The PDK used here is IHP SG13G2 with a modified .lib file: the timing, capacitance and power values were changed, while the .lef, .gds and wire RC files are unchanged. All results below are for the modified .lib, and differ from what the original PDK gives.

**src/rtl/aes_round_seq_if.sv**
```systemverilog
// aes_round_seq_if: CPU-side handshake and datapath control bundle of the AES round sequencer.
interface aes_round_seq_if;
    logic       start;
    logic       abort;
    logic       out_ready;
    logic       busy;
    logic       out_valid;
    logic       sel_init;
    logic       state_we;
    logic       key_we;
    logic       final_round;
    logic [3:0] round;
    logic [7:0] rcon;
    modport master (
        output start, abort, out_ready,
        input  busy, out_valid, sel_init, state_we, key_we, final_round, round, rcon
    );
    modport slave (
        input  start, abort, out_ready,
        output busy, out_valid, sel_init, state_we, key_we, final_round, round, rcon
    );
endinterface

```
**src/rtl/aes_round_seq.sv**
```systemverilog
// aes_round_seq: Moore sequencer for an iterative AES-128 round datapath (INIT, rounds 1-9, final round, result handshake).
module aes_round_seq #(
    parameter int ROUND_CYCLES = 1
) (
    input logic          clk,
    input logic          rst_n,
    aes_round_seq_if.slave bus
);
    localparam int SW = ROUND_CYCLES > 1 ? $clog2(ROUND_CYCLES) : 1;
    localparam logic [SW-1:0] SUB_LAST = SW'(ROUND_CYCLES - 1);

    typedef enum logic [2:0] {IDLE, INIT, ROUND, FINAL, DONE} state_t;

    state_t        state, nstate;
    logic [SW-1:0] sub, nsub;
    logic [3:0]    rnd, nrnd;
    logic          nrounding;

    function automatic logic [7:0] rcon_of(input logic [3:0] r);
        case (r)
            4'd1:    return 8'h01;
            4'd2:    return 8'h02;
            4'd3:    return 8'h04;
            4'd4:    return 8'h08;
            4'd5:    return 8'h10;
            4'd6:    return 8'h20;
            4'd7:    return 8'h40;
            4'd8:    return 8'h80;
            4'd9:    return 8'h1b;
            4'd10:   return 8'h36;
            default: return 8'h00;
        endcase
    endfunction

    always_comb begin
        nstate = state;
        nsub   = sub;
        nrnd   = rnd;
        case (state)
            IDLE: if (bus.start && !bus.abort) begin
                nstate = INIT;
                nsub   = '0;
                nrnd   = 4'd0;
            end
            INIT: begin
                nstate = ROUND;
                nsub   = '0;
                nrnd   = 4'd1;
            end
            ROUND, FINAL: if (sub == SUB_LAST) begin
                nsub   = '0;
                nstate = state == FINAL ? DONE : (rnd == 4'd9 ? FINAL : ROUND);
                nrnd   = state == FINAL ? 4'd0 : rnd + 4'd1;
            end else begin
                nsub = sub + SW'(1);
            end
            DONE: if (bus.out_ready) nstate = IDLE;
            default: nstate = IDLE;
        endcase
        // abort wins everywhere except IDLE, so no write enable is ever registered for the cancelled job
        if (bus.abort && state != IDLE) begin
            nstate = IDLE;
            nsub   = '0;
            nrnd   = 4'd0;
        end
        nrounding = nstate == ROUND || nstate == FINAL;
    end

    // outputs are registered from the next-state decode so they align with the state they describe
    always_ff @(posedge clk or negedge rst_n) begin
        if (!rst_n) begin
            state           <= IDLE;
            sub             <= '0;
            rnd             <= 4'd0;
            bus.busy        <= 1'b0;
            bus.out_valid   <= 1'b0;
            bus.sel_init    <= 1'b0;
            bus.state_we    <= 1'b0;
            bus.key_we      <= 1'b0;
            bus.final_round <= 1'b0;
            bus.round       <= 4'd0;
            bus.rcon        <= 8'h00;
        end else begin
            state           <= nstate;
            sub             <= nsub;
            rnd             <= nrnd;
            bus.busy        <= nstate != IDLE;
            bus.out_valid   <= nstate == DONE;
            bus.sel_init    <= nstate == INIT;
            bus.state_we    <= nstate == INIT || (nrounding && nsub == SUB_LAST);
            bus.key_we      <= nstate == INIT || (nrounding && nsub == SUB_LAST);
            bus.final_round <= nstate == FINAL;
            bus.round       <= nrounding ? nrnd : 4'd0;
            bus.rcon        <= nrounding ? rcon_of(nrnd) : 8'h00;
        end
    end
endmodule

```
**src/flat_wrapper.sv**
```systemverilog
// flat-port wrapper written by rule: the top's interface ports become plain ports
module aes_round_seq_flat 
#(
    parameter int ROUND_CYCLES = 1
)
  (clk, rst_n, bus_start, bus_abort, bus_out_ready, bus_busy, bus_out_valid, bus_sel_init, bus_state_we, bus_key_we, bus_final_round, bus_round, bus_rcon);
  aes_round_seq_if bus_i ();
  input logic clk;
  input logic rst_n;
  input wire logic [$bits(bus_i.start)-1:0] bus_start;
  input wire logic [$bits(bus_i.abort)-1:0] bus_abort;
  input wire logic [$bits(bus_i.out_ready)-1:0] bus_out_ready;
  output wire logic [$bits(bus_i.busy)-1:0] bus_busy;
  output wire logic [$bits(bus_i.out_valid)-1:0] bus_out_valid;
  output wire logic [$bits(bus_i.sel_init)-1:0] bus_sel_init;
  output wire logic [$bits(bus_i.state_we)-1:0] bus_state_we;
  output wire logic [$bits(bus_i.key_we)-1:0] bus_key_we;
  output wire logic [$bits(bus_i.final_round)-1:0] bus_final_round;
  output wire logic [$bits(bus_i.round)-1:0] bus_round;
  output wire logic [$bits(bus_i.rcon)-1:0] bus_rcon;
  assign bus_i.start = bus_start;
  assign bus_i.abort = bus_abort;
  assign bus_i.out_ready = bus_out_ready;
  assign bus_busy = bus_i.busy;
  assign bus_out_valid = bus_i.out_valid;
  assign bus_sel_init = bus_i.sel_init;
  assign bus_state_we = bus_i.state_we;
  assign bus_key_we = bus_i.key_we;
  assign bus_final_round = bus_i.final_round;
  assign bus_round = bus_i.round;
  assign bus_rcon = bus_i.rcon;
  aes_round_seq #(.ROUND_CYCLES(ROUND_CYCLES)) u_core (.clk(clk), .rst_n(rst_n), .bus(bus_i));
endmodule
```
**config.mk**
```make
export PLATFORM = ihp-sg13g2
export DESIGN_NAME = aes_round_seq_flat
export DESIGN_NICKNAME = d
export VERILOG_FILES = /design/src/rtl/aes_round_seq_if.sv /design/src/rtl/aes_round_seq.sv /design/src/flat_wrapper.sv
export SDC_FILE = /design/constraint.sdc
export NUM_CORES = 1
export LEC_CHECK = 0
export BUFFER_PORTS_ARGS = -buffer_cell sg13g2_buf_2
export CAP_MARGIN = 5
export CELL_PAD_IN_SITES_DETAIL_PLACEMENT = 0
export CELL_PAD_IN_SITES_GLOBAL_PLACEMENT = 1
export CORE_MARGIN = 30
export CORE_UTILIZATION = 46
export CTS_BUF_LIST = sg13g2_buf_2 sg13g2_buf_4 sg13g2_buf_8
export CTS_CLUSTER_SIZE = 5
export DETAILED_ROUTE_END_ITERATION = 12
export HOLD_SLACK_MARGIN = 0.15
export LIB_FILES = /design/modified/sg13g2_stdcell_typ_1p20V_25C.lib
export PLACE_DENSITY = 0.84
export SYNTH_ARGS = -nofsm -noshare
export SYNTH_HDL_FRONTEND = slang
export SYNTH_SLANG_ARGS = --single-unit
```
**constraint.sdc**
```tcl
create_clock -name clk -period 1.9 [get_ports clk]
set_input_delay 0.19 -clock clk [delete_from_list [all_inputs] [get_ports clk]]
set_output_delay 0.19 -clock clk [all_outputs]
set_load 0.01 [all_outputs]
```
**ihp-sg13g2_excerpts/config.mk**
```make
# From ihp-sg13g2/config.mk (excerpt)
# The design's config.mk overrides what is set with ?=.
export DONT_USE_CELLS += \
sg13g2_lgcp_1 \
sg13g2_sighold \
sg13g2_slgcp_1 \
sg13g2_dfrbp_2
export MIN_ROUTING_LAYER    ?= Metal2
export MAX_ROUTING_LAYER    ?= Metal5
```
**ihp-sg13g2_excerpts/tech.lef**
```lef
# From ihp-sg13g2/lef/sg13g2_tech.lef (excerpt)
LAYER Metal2
  TYPE ROUTING ;
  DIRECTION VERTICAL ;
  PITCH 0.48 ;
  WIDTH 0.20 ;
END Metal2
LAYER Metal3
  TYPE ROUTING ;
  DIRECTION HORIZONTAL ;
  PITCH 0.42 ;
  WIDTH 0.20 ;
END Metal3
LAYER Metal4
  TYPE ROUTING ;
  DIRECTION VERTICAL ;
  PITCH 0.48 ;
  WIDTH 0.20 ;
END Metal4
LAYER Metal5
  TYPE ROUTING ;
  DIRECTION HORIZONTAL ;
  PITCH 0.42 ;
  WIDTH 0.20 ;
END Metal5
# From ihp-sg13g2/lef/sg13g2_stdcell.lef (excerpt)
SITE CoreSite
  CLASS CORE ;
  SIZE 0.48 BY 3.78 ;
END CoreSite
```
**ihp-sg13g2_excerpts/setRC.tcl**
```tcl
# From ihp-sg13g2/setRC.tcl (excerpt)
# Resistance in kohm and capacitance in pF, per um of wire. Final timing uses extracted values instead.
set_layer_rc -layer Metal2 -resistance 2.53519E-03 -capacitance 1.69121E-04
set_layer_rc -layer Metal3 -resistance 1.54329E-03 -capacitance 1.82832E-04
set_layer_rc -layer Metal4 -resistance 6.31424E-04 -capacitance 1.66454E-04
set_layer_rc -layer Metal5 -resistance 6.84051E-04 -capacitance 8.57431E-05
set_wire_rc -signal -resistance 2.07259E-03 -capacitance 1.73072E-04
set_wire_rc -clock -resistance 2.48603E-03 -capacitance 1.44812E-04
```
**ihp-sg13g2_excerpts/modified/cells.lib**
```liberty
/* modified .lib (not the original values) */
/* An excerpt, not the whole library; the values are the modified ones that the flow read. Cells:
   for some kinds of gate, the type with the most total area after synthesis of run 1. Some cells of
   the worst setup path after synthesis of run 1 are included. Delay tables are given for some arcs
   of that path, cut to the rows and columns near its slews and loads. Where several tables fit an
   arc's edges, the slowest sets its delay; tables that set no delay on this path are left out.
   Further tables are examples, with their first few index points only. Other cells, attributes and
   tables are omitted. */
/* /design/modified/sg13g2_stdcell_typ_1p20V_25C.lib (modified) */
library (sg13g2_stdcell_typ_1p20V_25C) {
  delay_model : table_lookup;
  capacitive_load_unit (1,pf);
  leakage_power_unit : "1pW";
  time_unit : "1ns";
  voltage_unit : "1V";
  nom_voltage : 1.2;
  power_lut_template (POWER_7x7ds1) {
    variable_1 : input_transition_time;
    variable_2 : total_output_net_capacitance;
  }
  lu_table_template (TIMING_DELAY_7x7ds1) {
    variable_1 : input_net_transition;
    variable_2 : total_output_net_capacitance;
  }
  power_lut_template (passive_POWER_7x1ds1) {
    variable_1 : input_transition_time;
  }
  cell (sg13g2_a21o_1) {
    area : 12.7008;
    cell_leakage_power : 123.471;
    pin (X) {
      direction : "output";
      function : "((A1*A2)+B1)";
    }
    pin (A1) {
      direction : "input";
      capacitance : 0.00192948;
    }
    pin (A2) {
      direction : "input";
      capacitance : 0.00199321;
    }
    pin (B1) {
      direction : "input";
      capacitance : 0.00186846;
    }
  }
  cell (sg13g2_a221oi_1) {
    area : 14.5152;
    pin (Y) {
      direction : "output";
      function : "!((A1*A2)+(B1*B2)+C1)";
      timing () {
        related_pin : "A2";
        timing_sense : negative_unate;
        timing_type : combinational;
        when : "(A1 * B1 * !B2 * !C1)";
        cell_rise (TIMING_DELAY_7x7ds1) {
          index_1 ("0.0186, 0.0966");
          index_2 ("0.001, 0.0234, 0.039");
          values ( \
            "0.115062, 0.308731, 0.441844", \
            "0.144421, 0.339309, 0.472623" \
          );
        }
      }
    }
    pin (A1) {
      direction : "input";
      capacitance : 0.00210625;
    }
    pin (A2) {
      direction : "input";
      capacitance : 0.00213175;
    }
    pin (B1) {
      direction : "input";
      capacitance : 0.00207642;
    }
    pin (B2) {
      direction : "input";
      capacitance : 0.00214462;
    }
    pin (C1) {
      direction : "input";
      capacitance : 0.00202769;
    }
  }
  cell (sg13g2_and3_1) {
    area : 12.7008;
    cell_leakage_power : 120.263;
    pin (X) {
      direction : "output";
      function : "(A*B*C)";
      timing () {
        related_pin : "A";
        timing_sense : positive_unate;
        timing_type : combinational;
        cell_rise (TIMING_DELAY_7x7ds1) {
          index_1 ("0.0186, 0.0966");
          index_2 ("0.001, 0.0234");
          values ( \
            "0.106082, 0.195299", \
            "0.143606, 0.233425" \
          );
        }
      }
    }
    pin (A) {
      direction : "input";
      capacitance : 0.00240893;
    }
    pin (B) {
      direction : "input";
      capacitance : 0.00238869;
    }
    pin (C) {
      direction : "input";
      capacitance : 0.00239636;
    }
  }
  cell (sg13g2_buf_16) {
    area : 45.36;
    cell_leakage_power : 983.627;
    pin (X) {
      direction : "output";
      function : "A";
    }
    pin (A) {
      direction : "input";
      capacitance : 0.0122759;
    }
  }
  cell (sg13g2_buf_4) {
    area : 14.5152;
    pin (X) {
      direction : "output";
      function : "A";
      timing () {
        related_pin : "A";
        timing_sense : positive_unate;
        timing_type : combinational;
        cell_rise (TIMING_DELAY_7x7ds1) {
          index_1 ("0.0186, 0.0966, 0.174");
          index_2 ("0.001, 0.0936");
          values ( \
            "0.0673196, 0.139148", \
            "0.106934, 0.179886", \
            "0.134966, 0.210267" \
          );
        }
      }
    }
    pin (A) {
      direction : "input";
      capacitance : 0.00266555;
    }
  }
  cell (sg13g2_dfrbpq_1) {
    area : 48.9888;
    cell_leakage_power : 541.147;
    pin (Q) {
      direction : "output";
      function : "IQ";
      timing () {
        related_pin : "CLK";
        timing_sense : non_unate;
        timing_type : rising_edge;
        cell_rise (TIMING_DELAY_7x7ds1) {
          index_1 ("0.0186, 0.0966, 0.174");
          index_2 ("0.001, 0.0234");
          values ( \
            "0.187574, 0.265867", \
            "0.23266, 0.311642", \
            "0.263462, 0.3423" \
          );
        }
      }
    }
    pin (CLK) {
      direction : "input";
      capacitance : 0.00196647;
      internal_power () {
        rise_power (passive_POWER_7x1ds1) {
          index_1 ("0.0186, 0.0966, 0.174");
          values ( \
            "0.0107154, 0.0103407, 0.0103663" \
          );
        }
      }
    }
    pin (D) {
      direction : "input";
      capacitance : 0.00100793;
    }
    pin (RESET_B) {
      direction : "input";
      capacitance : 0.00361153;
    }
    ff (IQ,IQN) {
      clear : "RESET_B'";
      clocked_on : "CLK";
      next_state : "D";
    }
  }
  cell (sg13g2_inv_1) {
    area : 5.4432;
    cell_leakage_power : 37.8019;
    pin (Y) {
      direction : "output";
      function : "!(A)";
      timing () {
        related_pin : "A";
        timing_sense : negative_unate;
        timing_type : combinational;
        cell_rise (TIMING_DELAY_7x7ds1) {
          index_1 ("0.0186, 0.0966, 0.174");
          index_2 ("0.001, 0.0234, 0.039");
          values ( \
            "0.0222099, 0.0916887, 0.138388", \
            "0.0430201, 0.137569, 0.186129", \
            "0.053416, 0.173912, 0.228136" \
          );
        }
      }
    }
    pin (A) {
      direction : "input";
      capacitance : 0.00226529;
    }
  }
  cell (sg13g2_mux2_1) {
    area : 18.144;
    cell_leakage_power : 150.267;
    pin (X) {
      direction : "output";
      function : "(!S*A0)+(S*A1)";
      timing () {
        related_pin : "A0";
        timing_sense : positive_unate;
        timing_type : combinational;
        cell_rise (TIMING_DELAY_7x7ds1) {
          index_1 ("0.0186, 0.0966, 0.174");
          index_2 ("0.001, 0.0234");
          values ( \
            "0.106535, 0.201764", \
            "0.154424, 0.250102", \
            "0.187012, 0.283894" \
          );
        }
      }
    }
    pin (A0) {
      direction : "input";
      capacitance : 0.00241908;
    }
    pin (A1) {
      direction : "input";
      capacitance : 0.00250961;
    }
    pin (S) {
      direction : "input";
      capacitance : 0.00439377;
    }
  }
  cell (sg13g2_nand3b_1) {
    area : 12.7008;
    cell_leakage_power : 118.381;
    pin (Y) {
      direction : "output";
      function : "!(!A_N*B*C)";
      timing () {
        related_pin : "A_N";
        timing_sense : positive_unate;
        timing_type : combinational;
        cell_rise (TIMING_DELAY_7x7ds1) {
          index_1 ("0.0186, 0.0966, 0.174");
          index_2 ("0.001, 0.0234");
          values ( \
            "0.090598, 0.197175", \
            "0.145773, 0.253394", \
            "0.180812, 0.289162" \
          );
        }
      }
    }
    pin (A_N) {
      direction : "input";
      capacitance : 0.00157802;
    }
    pin (B) {
      direction : "input";
      capacitance : 0.00211089;
    }
    pin (C) {
      direction : "input";
      capacitance : 0.00212279;
    }
  }
  cell (sg13g2_nor2b_2) {
    area : 12.7008;
    pin (Y) {
      direction : "output";
      function : "!(A+!B_N)";
      timing () {
        related_pin : "B_N";
        timing_sense : positive_unate;
        timing_type : combinational;
        cell_rise (TIMING_DELAY_7x7ds1) {
          index_1 ("0.0966, 0.174");
          index_2 ("0.001, 0.0468");
          values ( \
            "0.171378, 0.370627", \
            "0.20849, 0.408904" \
          );
        }
      }
    }
    pin (A) {
      direction : "input";
      capacitance : 0.0055015;
    }
    pin (B_N) {
      direction : "input";
      capacitance : 0.00260006;
    }
  }
  cell (sg13g2_nor4_1) {
    area : 10.8864;
    cell_leakage_power : 96.7689;
    pin (Y) {
      direction : "output";
      function : "!(A+B+C+D)";
      internal_power () {
        related_pin : "D";
        rise_power (POWER_7x7ds1) {
          index_1 ("0.0186, 0.0966");
          index_2 ("0.001, 0.0234, 0.039");
          values ( \
            "0.00402611, 0.00436898, 0.00435589", \
            "0.0038373, 0.00411063, 0.00414489" \
          );
        }
      }
    }
    pin (A) {
      direction : "input";
      capacitance : 0.00289715;
    }
    pin (B) {
      direction : "input";
      capacitance : 0.00291291;
    }
    pin (C) {
      direction : "input";
      capacitance : 0.00288316;
    }
    pin (D) {
      direction : "input";
      capacitance : 0.00274761;
    }
  }
  cell (sg13g2_o21ai_1) {
    area : 9.072;
    cell_leakage_power : 84.8488;
    pin (Y) {
      direction : "output";
      function : "!((A1+A2)*B1)";
      timing () {
        related_pin : "B1";
        timing_sense : negative_unate;
        timing_type : combinational;
        when : "(!A1 * A2)";
        cell_rise (TIMING_DELAY_7x7ds1) {
          index_1 ("0.0186, 0.0966, 0.174");
          index_2 ("0.001, 0.0234, 0.039");
          values ( \
            "0.0374822, 0.148524, 0.223296", \
            "0.0714886, 0.210576, 0.286974", \
            "0.0893926, 0.262333, 0.344989" \
          );
        }
        cell_fall (TIMING_DELAY_7x7ds1) {
          index_1 ("0.0186, 0.0966");
          index_2 ("0.001, 0.0234");
          values ( \
            "0.0436615, 0.179352", \
            "0.0733857, 0.235814" \
          );
        }
      }
    }
    pin (A1) {
      direction : "input";
      capacitance : 0.00276467;
    }
    pin (A2) {
      direction : "input";
      capacitance : 0.00273929;
    }
    pin (B1) {
      direction : "input";
      capacitance : 0.0026319;
    }
  }
  cell (sg13g2_or2_1) {
    area : 9.072;
    cell_leakage_power : 113.746;
    pin (X) {
      direction : "output";
      function : "(A+B)";
      internal_power () {
        related_pin : "B";
        rise_power (POWER_7x7ds1) {
          index_1 ("0.0186, 0.0966, 0.174");
          index_2 ("0.001, 0.0234");
          values ( \
            "0.0066829, 0.00720375", \
            "0.00634477, 0.00675082", \
            "0.00629013, 0.00657013" \
          );
        }
      }
    }
    pin (A) {
      direction : "input";
      capacitance : 0.00204906;
    }
    pin (B) {
      direction : "input";
      capacitance : 0.00190661;
    }
  }
  cell (sg13g2_or4_1) {
    area : 14.5152;
    pin (X) {
      direction : "output";
      function : "(A+B+C+D)";
      timing () {
        related_pin : "D";
        timing_sense : positive_unate;
        timing_type : combinational;
        cell_fall (TIMING_DELAY_7x7ds1) {
          index_1 ("0.0186, 0.0966");
          index_2 ("0.001, 0.0234");
          values ( \
            "0.20404, 0.329787", \
            "0.241535, 0.367795" \
          );
        }
      }
    }
    pin (A) {
      direction : "input";
      capacitance : 0.00214792;
    }
    pin (B) {
      direction : "input";
      capacitance : 0.00207263;
    }
    pin (C) {
      direction : "input";
      capacitance : 0.00204544;
    }
    pin (D) {
      direction : "input";
      capacitance : 0.0019773;
    }
  }
  cell (sg13g2_xnor2_1) {
    area : 14.5152;
    cell_leakage_power : 163.604;
    pin (Y) {
      direction : "output";
      function : "!(A^B)";
      timing () {
        related_pin : "A";
        timing_sense : non_unate;
        timing_type : combinational;
        cell_rise (TIMING_DELAY_7x7ds1) {
          index_1 ("0.0186, 0.0966");
          index_2 ("0.001, 0.0234");
          values ( \
            "0.0712589, 0.244204", \
            "0.107339, 0.286344" \
          );
        }
      }
    }
    pin (A) {
      direction : "input";
      capacitance : 0.00382282;
    }
    pin (B) {
      direction : "input";
      capacitance : 0.00346005;
    }
  }
}
```
(results with the modified .lib)
# The excerpt's cells in the synthesized netlist of run 1
# synth_cells_by_type
cell	count	total_area_um2
dfrbpq_1	24	1175.7
nor4_1	5	54.4
or2_1	6	54.4
buf_16	1	45.4
xnor2_1	3	43.5
a21o_1	3	38.1
and3_1	3	38.1
nand3b_1	3	38.1
buf_4	2	29.0
inv_1	5	27.2
o21ai_1	3	27.2
mux2_1	1	18.1
a221oi_1	1	14.5
or4_1	1	14.5
nor2b_2	1	12.7
other types (22)	49	504.3
all cells	111	2135.5

# Slew, load and delay along the worst setup path after synthesis of run 1
# Ideal clock, no wire load.
# synth_launch
path_type	register to register
launch_clock_arrival_ns	0.0000
# synth_arcs
cell	pins	edges	input_slew_ns	load_cap_pF	arc_delay_ns
dfrbpq_1	CLK->Q	rise->rise	0.0000	0.0182	0.2367
nor2b_2	B_N->Y	rise->rise	0.0997	0.0216	0.2625
nor3_1	B->Y	rise->fall	0.1569	0.0021	0.1058
a221oi_1	A2->Y	fall->rise	0.0666	0.0028	0.1486
buf_4	A->X	rise->rise	0.1020	0.0264	0.1289
o21ai_1	B1->Y	rise->fall	0.0439	0.0071	0.0925
or4_1	D->X	fall->fall	0.0910	0.0026	0.2476
o21ai_1	B1->Y	fall->rise	0.0592	0.0010	0.0552
# synth_path_end
arrival_ns	1.2777
t_required_ns	1.7364
slack_ns	0.4587

(results with the modified .lib)
==> flow_metrics.tcl, run 1 <==
set metrics [dict create \
    status "finished clean" \
    setup_ws_ns 0.201 \
    dieArea_mm2 0.0164 \
    yosys.area_share.simple_pct 26.9 \
    period_share_pct 89.4 \
    post-route-util_pct 53.4 \
    p_per_area_mw_per_mm2 417 \
    clk_latency_ns 0.18 \
    synth_seq_cells 24 \
    wl_per_cell_um 27.0 \
    synth_nets 116 \
    most-common-layout-cells "buf_2 (27), dfrbpq_1 (24), buf_1 (8), nor2_1 (7), or2_1 (6)" \
    rsz0062_at_grt "false" \
    hold_buffers 0 \
    clk_pin_slew_ns 0.06 \
    cts_max_level 2 \
    drt_iter0_drc 81 \
    tns_ns 0 \
    startpoint_type "register" \
    finalSetupViolCount 0 \
    fp.dieW_um 128 \
    maxSlewViolCount 0 \
    post-route-min-period_ns 1.70 \
    hpwl_mm 3.05 \
    gp_congestion 0.501 \
    synth_top_area_share_pct 55.1 \
    cts_post_setup_buffers_inserted 0 \
    fill_cells 236 \
    synth_top_cell_by_area "dfrbpq_1" \
    yosysSeqAreaShare_pct 55.1 \
    nWellTaps 0 \
    die_h_um 128 \
    postSynthAreaPerCell_um2 19.2 \
    cts_buffers 5 \
    ioPinCount 23 \
    skew_ns 0.00940 \
    power_leakage_nw 88.9 \
    min_path_type "in -> reg" \
    place_ws_ns 0.191 \
    synth_warnings 1 \
    peakVddDrop_mv 3.80 \
    cp.arrival_ns 1.70 \
    drt_wl_total_mm 3.77 \
    ff_latch_area_mm2 0.00118 \
    path_max_fanout 7 \
    synth_xor_xnor_area_share_pct 2.72 \
    vias_per_cell 6.34 \
    multi_input_area_um2 804 \
    worst_slew_pin_slew_ns 0.352 \
    synth_comb_area_leader "simple AND/OR/NAND/NOR gates" \
    final_common_cell "buf_2" \
    cts_sinks 24 \
    maxCapViolCount 0 \
    grt_pass1_wl_mm 5.83 \
    relSlewSlack_pct 86.0 \
    synth_area_leaders "dfrbpq_1 (55%), nor4_1 (2.5%), or2_1 (2.5%)" \
    synth_cell_type_count 37 \
    clockBufferDepth 2 \
    vias 887 \
    num_rows 17 \
    drt-pass1-iter-count 4 \
    grt_max_degree 9 \
    place.port_buffers 22 \
    fmax_mhz 588 \
    grt_pass1_vias 871 \
    synth_compound_area_share_pct 7.13 \
    cts_tree "done" \
    diodes 0 \
    nets 147 \
    timing.final.hold_violations 0 \
    worst_setup_path_end_kind "register" \
    postRouteAntennaNets 0 \
    start_util_pct 49.1 \
    drv_fanout 0 \
    flow.area_growth_from_synthesis_pct 8.84 \
    antenna_found_initial 0 \
    postCtsResizedCells 0 \
    drc 0 \
    clock-root-buffer "buf_2" \
    crit_type "reg -> reg" \
    syn_inst 111 \
    crit_required_ns 1.90 \
    syn-cell-area_mm2 0.00214 \
    track_usage_pct 3.31 \
    drive_above_1_share_pct 30.0 \
    core_mm2 0.00435 \
    muxShareOfSynthArea_pct 0.850 \
    grt_overflow 0 \
]
-- state kept, by name, summed over array words and instances (netlist names) --
signal	flops
u_core.bus.busy	1
u_core.bus.round	4
u_core.rnd	4
u_core.sub	1
u_core.bus.rcon	8
u_core.state	3
u_core.bus.final_round	1
u_core.bus.sel_init	1
u_core.bus.state_we	1
-- metrics by stage --
step / area, µm² / std cells / total power [mW] / hold slack (ns)
after global placement: 2260 / 133 / 0.838 / 0.393
after floorplan: 2140 / 111 / 0.798 / 0.272
after CTS: 2310 / 138 / 0.974 / 0.204
after detailed placement: 2260 / 133 / 0.842 / 0.403
final: 2320 / 140 / 0.969 / 0.213
after global routing: 2320 / 140 / 1.01 / 0.206
-- power breakdown --
group,switching [mW],internal [mW]
combinational,0.0726,0.0515
clock,0.0802,0.0565
sequential,0.0128,0.695
total,0.166,0.803
-- final timing paths --
check                                startpoint  depth (start not counted)  slack, ns                  to
max in group asynchronous                 rst_n                          3       1.28  u_core.bus.rcon[3]
worst max-delay path            u_core.state[0]                          7       0.20  u_core.bus.rcon[4]
worst min-delay path                  bus_abort                          2       0.21     u_core.state[2]
min in group asynchronous                 rst_n                          1       0.24  u_core.bus.rcon[7]
worst min register to register       u_core.sub                          1       0.43          u_core.sub
worst max register to register  u_core.state[0]                          7       0.20  u_core.bus.rcon[4]
-- kinds of logic (layout without fill, tap and decap cells) --
group,count (synthesis),in the layout
AND/OR/NAND/NOR,55,55
flip-flops,24,24
AO/OA/AOI/OAI,14,14
buffers and inverters,13,42
XOR/XNOR,4,4
multiplexers,1,1
-- worst max-delay path, stage by stage (launching register included) --
cell and delay [ns]:
dfrbpq_1 0.30, nor2b_2 0.29, nor2_2 0.14, a22oi_1 0.09
or2_1 0.24, inv_2 0.09, or4_1 0.30, o21ai_1 0.07
-- area by class of cell --
class / instances / area share, %
Clock buffer: 5 / 1.95
Inverter: 7 / 1.80
Multi-Input combinational cell: 74 / 34.6
Sequential cell: 24 / 50.6
Timing Repair Buffer: 30 / 11.1
-- Yosys cell counts (all sizes together) --
cell    instances
buf             6
o21ai           3
nor2            9
a21oi           5
or3             1
and2            1
or4             1
nand3           4
or2             7
a221oi          1
and3            3
nor2b           4
a21o            3
nand2           5
dfrbpq         24
a22oi           2
inv             7
nor4            6
nand2b          5
nor3            6
mux2            1
xor2            1
xnor2           3
nand3b          3
-- metal layers --
metal | vias up | track usage (%) | wire length [µm]
Metal5 | - | 0 | 0
Metal4 | 0 | 0 | 96
Metal2 | 412 | 8.61 | 2020
Metal1 | 455 | - | -
Metal3 | 20 | 5.04 | 1660
Power figures use the tool's default switching activity.
==> inputs of run 2 (changes only) <==
Settings changed: BUFFER_PORTS_ARGS -buffer_cell sg13g2_buf_2 to default, CORE_UTILIZATION 46 to 50, DONT_BUFFER_PORTS from default to 1, PLACE_DENSITY 0.84 to 0.82.
(results with the modified .lib)
==> run 2 against run 1 <==
Net effect:
- clock skew rose by 0.0036 ns
- largest power group unchanged
- total power decreased by 1.1%
- critical endpoint unchanged
- sequential power is 0.8% higher
- worst hold slack improved by 0.018 ns
- sequential cell count unchanged
- routed wire length down 1.7%
- maximum frequency down 3.8%
- global-route usage down 0.14 points
- sequential share of layout area up 2.8 points
==> flow_metrics.tcl, run 2 (synthesis results as in run 1) <==
set metrics [dict create \
    status "finished clean" \
    path_max_fanout 7 \
    grt_max_degree 13 \
    diodes 0 \
    reg.largest.list "u_core.bus.rcon (8), u_core.bus.round (4), u_core.rnd (4)" \
    drt_iter0_drc 51 \
    flow.area_growth_from_synthesis_pct 3.14 \
    postRouteAntennaNets 0 \
    worst_slew_pin_slew_ns 0.371 \
    drv_fanout 0 \
    cp.arrival_ns 1.78 \
    antenna_found_initial 0 \
    grt_pass1_wl_mm 5.41 \
    dieArea_mm2 0.0157 \
    maxSlewViolCount 0 \
    relSlewSlack_pct 85.2 \
    grt_overflow 0 \
    worst_setup_path_end_kind "register" \
    most-common-layout-cells "dfrbpq_1 (24), buf_1 (12), nor2_1 (7), or2_1 (6)" \
    hpwl_mm 2.61 \
    vias_per_cell 6.78 \
    post-route-min-period_ns 1.77 \
    track_usage_pct 3.17 \
    finalSetupViolCount 0 \
    die_h_um 125 \
    clockBufferDepth 2 \
    rsz0062_at_grt "false" \
    fp.dieW_um 125 \
    cts_buffers 5 \
    vias 847 \
    cts_sinks 24 \
    cts_max_level 2 \
    crit_type "reg -> reg" \
    top_register "u_core.bus.rcon" \
    place.port_buffers 0 \
    drc 0 \
    place_ws_ns 0.131 \
    finalInstanceArea_mm2 0.00220 \
    peakVddDrop_mv 2.28 \
    final_common_cell "dfrbpq_1" \
    maxCapViolCount 0 \
    power_leakage_nw 84.1 \
    core_mm2 0.00416 \
    timing.final.hold_violations 0 \
    ioPinCount 23 \
    period_share_pct 92.9 \
    cts_tree "done" \
    gp_congestion 0.498 \
    num_rows 17 \
    skew_ns 0.0130 \
    tns_ns 0 \
    setup_ws_ns 0.134 \
    placedInstanceArea_mm2 0.00205 \
    crit_required_ns 1.91 \
    min_path_type "in -> reg" \
    start_util_pct 51.3 \
    grt_pass1_vias 800 \
    nWellTaps 0 \
    largest_register_ffs 8 \
    p_per_area_mw_per_mm2 435 \
    clock-root-buffer "buf_2" \
    drt_wl_total_mm 3.71 \
    fmax_mhz 566 \
    postCtsResizedCells 0 \
    clk_pin_slew_ns 0.06 \
    drt-pass1-iter-count 4 \
    clk_latency_ns 0.18 \
    nets 132 \
    wl_per_cell_um 29.7 \
    startpoint_type "register" \
    drive_above_1_share_pct 16.0 \
    fill_cells 234 \
]
run 2: layer usage:
metal / GRT usage, % / routed length [µm] / vias up
Metal5: 0 / 0 / -
Metal4: 0 / 102 / 0
Metal3: 5.04 / 1620 / 32
Metal2: 7.98 / 1980 / 391
Metal1: - / - / 424
run 2: area by class of cell:
class	count	area (µm²)	share of cell area [%]
Multi-Input combinational cell	74	804	36.5
Clock buffer	5	45.4	2.06
Sequential cell	24	1180	53.4
Inverter	7	41.7	1.89
Timing Repair Buffer	15	136	6.18
run 2: critical path, stage by stage (launching register included):
cell	delay (ns)
dfrbpq_1	0.29
nor2b_1	0.25
nand3_1	0.18
a221oi_1	0.29
o21ai_1	0.23
or4_1	0.30
o21ai_1	0.07
run 2: power by group:
| group | total (mW) | switching (mW) | internal [mW] |
|---|---|---|---|
| logic | 0.107 | 0.0630 | 0.0443 |
| registers | 0.714 | 0.0193 | 0.695 |
| clock network | 0.137 | 0.0802 | 0.0565 |
| total | 0.959 | 0.162 | 0.796 |
run 2: worst paths after layout:
kind | end | start | slack [ns] | cells after the start
min in group asynchronous | u_core.sub | rst_n | 0.61 | 2
worst min-delay path | u_core.state[2] | bus_out_ready | 0.23 | 3
worst min register to register | u_core.bus.final_round | u_core.state[0] | 0.46 | 2
max in group asynchronous | u_core.bus.busy | rst_n | 1.14 | 2
worst max register to register | u_core.bus.rcon[4] | u_core.rnd[0] | 0.13 | 6
worst max-delay path | u_core.bus.rcon[4] | u_core.rnd[0] | 0.13 | 6
run 2: timing repair:
action	4_1_cts	5_1_grt
hold buffers	3	0
hold endpoints to repair	13	0
endpoints found under the setup margin	0	1
setup buffers	0	4
run 2: through the flow:
step | utilization, % | power (mW) | std cells | hold slack (ns)
floorplan | - | 0.798 | 111 | 0.272
global placement | 49.2 | 0.816 | 109 | 0.283
detailed placement | 49.2 | 0.816 | 109 | 0.288
CTS | 51.5 | 0.955 | 117 | 0.225
global route | 52.9 | 0.992 | 125 | 0.221
finish | 52.9 | 0.959 | 125 | 0.230
==> inputs of run 3 (changes only) <==
Settings changed: CORE_MARGIN 30 to default.
(results with the modified .lib)
==> run 3 against run 2 <==
Net effect:
- clock-buffer cell count unchanged
- register-to-register slack gained 0.08 ns
- largest power group unchanged
- largest cell class unchanged
- critical path depth unchanged
- clock power is essentially flat
- combinational power decreased by 5%
==> flow_metrics.tcl, run 3 (synthesis results as in run 1) <==
set metrics [dict create \
    status "finished clean" \
    dieArea_mm2 0.0101 \
    drv_fanout 0 \
    flow.area_growth_from_synthesis_pct 1.36 \
    final_common_cell "dfrbpq_1" \
    reg.largest.list "u_core.bus.rcon (8), u_core.bus.round (4), u_core.rnd (4)" \
    total_power_mw 0.951 \
    period_share_pct 89.0 \
    wl_metal2_mm 1.61 \
    die_h_um 100 \
    maxCapViolCount 0 \
    rsz0062_at_grt "false" \
    place_inst 108 \
    place.port_buffers 0 \
    post-route-util_pct 55.2 \
    vias_per_cell 6.75 \
    fp.dieW_um 100 \
    grt_overflow 0 \
    grt_use_metal4_pct 0 \
    peakVddDrop_mv 2.39 \
    skew_ns 0.0158 \
    cp_slowest_cell "dfrbpq_1" \
    fill_cells 207 \
    path_max_fanout 6 \
    startpoint_type "register" \
    drt_wl_total_mm 3.17 \
    crit_top_cell "o21ai_1" \
    worst_setup_path_end_kind "register" \
    cp_cell_sequence "nor2b_2, nor3_1, a221oi_1, o21ai_1, or4_1, o21ai_1" \
    metal3_usage_pct 7.16 \
    top_register "u_core.bus.rcon" \
    p_per_area_mw_per_mm2 439 \
    relSlewSlack_pct 87.4 \
    grt_pass1_vias 768 \
    drt_iter0_drc 58 \
    tns_ns 0 \
    fin_hold_ws_ns 0.215 \
    ioPinCount 23 \
    worst_slew_pin_slew_ns 0.316 \
    power_leakage_nw 77.7 \
    placedInstanceArea_mm2 0.00204 \
    crit_type "reg -> reg" \
    fmax_mhz 592 \
    drive_above_1_share_pct 16.5 \
    cts_buffers 5 \
    antenna_found_initial 0 \
    clock-root-buffer "buf_2" \
    crit_required_ns 1.91 \
    clk_pin_slew_ns 0.06 \
    track_usage_pct 4.64 \
    most-common-layout-cells "dfrbpq_1 (24), buf_1 (9), nor2_1 (7), or2_1 (6)" \
    finalInstanceArea_mm2 0.00216 \
    wl_metal3_mm 1.47 \
    multi_input_area_um2 804 \
    min_path_type "in -> reg" \
    place_ws_ns 0.209 \
    metal2_usage_pct 12.0 \
    postCtsResizedCells 0 \
    busiest_layer "Metal2" \
    drc 0 \
    ff_latch_area_mm2 0.00118 \
    post-route-min-period_ns 1.69 \
    cts_tree "done" \
    max_stage_delay_ns 0.30 \
    clockBufferDepth 2 \
    finalSetupViolCount 0 \
    cts_sinks 24 \
    grt_pass1_wl_mm 4.85 \
    clk_latency_ns 0.18 \
    largest_register_ffs 8 \
    nets 128 \
    wl_metal4_um 85 \
    vias 817 \
    setup_ws_ns 0.210 \
    postRouteAntennaNets 0 \
    drt-pass1-iter-count 4 \
    nWellTaps 0 \
    hpwl_mm 2.21 \
    diodes 0 \
    num_rows 16 \
    cp.arrival_ns 1.70 \
    timing.final.hold_violations 0 \
    cts_max_level 2 \
    wl_per_cell_um 26.2 \
    layoutNonFillerInstCount 121 \
    start_util_pct 54.5 \
    maxSlewViolCount 0 \
    core_mm2 0.00392 \
    gp_congestion 0.457 \
    grt_max_degree 25 \
]
[run 3: cell count changes in the layout (fill, tap and decap cells not counted)]
cell and change:
buf_1 -3, dlygate4sd3_1 -1
[run 3: critical path, delay by kind of cell (launching register included)]
kind / cells / cell delay, ns
AOI/OAI and AO/OA: 3 / 0.55
DFF: 1 / 0.30
and+or+nand+nor: 3 / 0.66
[run 3: timing repair]
action	CTS	global route
setup buffers	0	2
setup endpoints to repair	0	1
hold endpoints to repair	25	0
hold buffers	2	0
[run 3: final timing paths]
check	startpoint	endpoint	slack [ns]	cells past startpoint
worst min register to register	u_core.sub	u_core.sub	0.44	1
worst min-delay path	bus_out_ready	u_core.state[2]	0.22	3
worst max-delay path	u_core.state[0]	u_core.bus.rcon[4]	0.21	6
worst max register to register	u_core.state[0]	u_core.bus.rcon[4]	0.21	6
min in group asynchronous	rst_n	u_core.state[2]	0.62	2
max in group asynchronous	rst_n	u_core.bus.rcon[0]	1.02	3
[run 3: per-layer routing]
layer	vias to the layer above	part of all wire (%)
Metal5	-	0.38
Metal4	2	2.7
Metal3	14	46
Metal2	383	51
Metal1	418	-
[run 3: power by group]
group          internal [mW]  switching [mW]
combinational         0.0418          0.0599
clock                 0.0565          0.0793
sequential             0.695          0.0182
[run 3: layout make-up]
cell class / count / area share [%]
flip-flops and latches: 24 / 54.3
multi-input cells: 74 / 37.1
repair buffers: 11 / 4.53
clock buffers: 5 / 2.10
inverters: 7 / 1.93
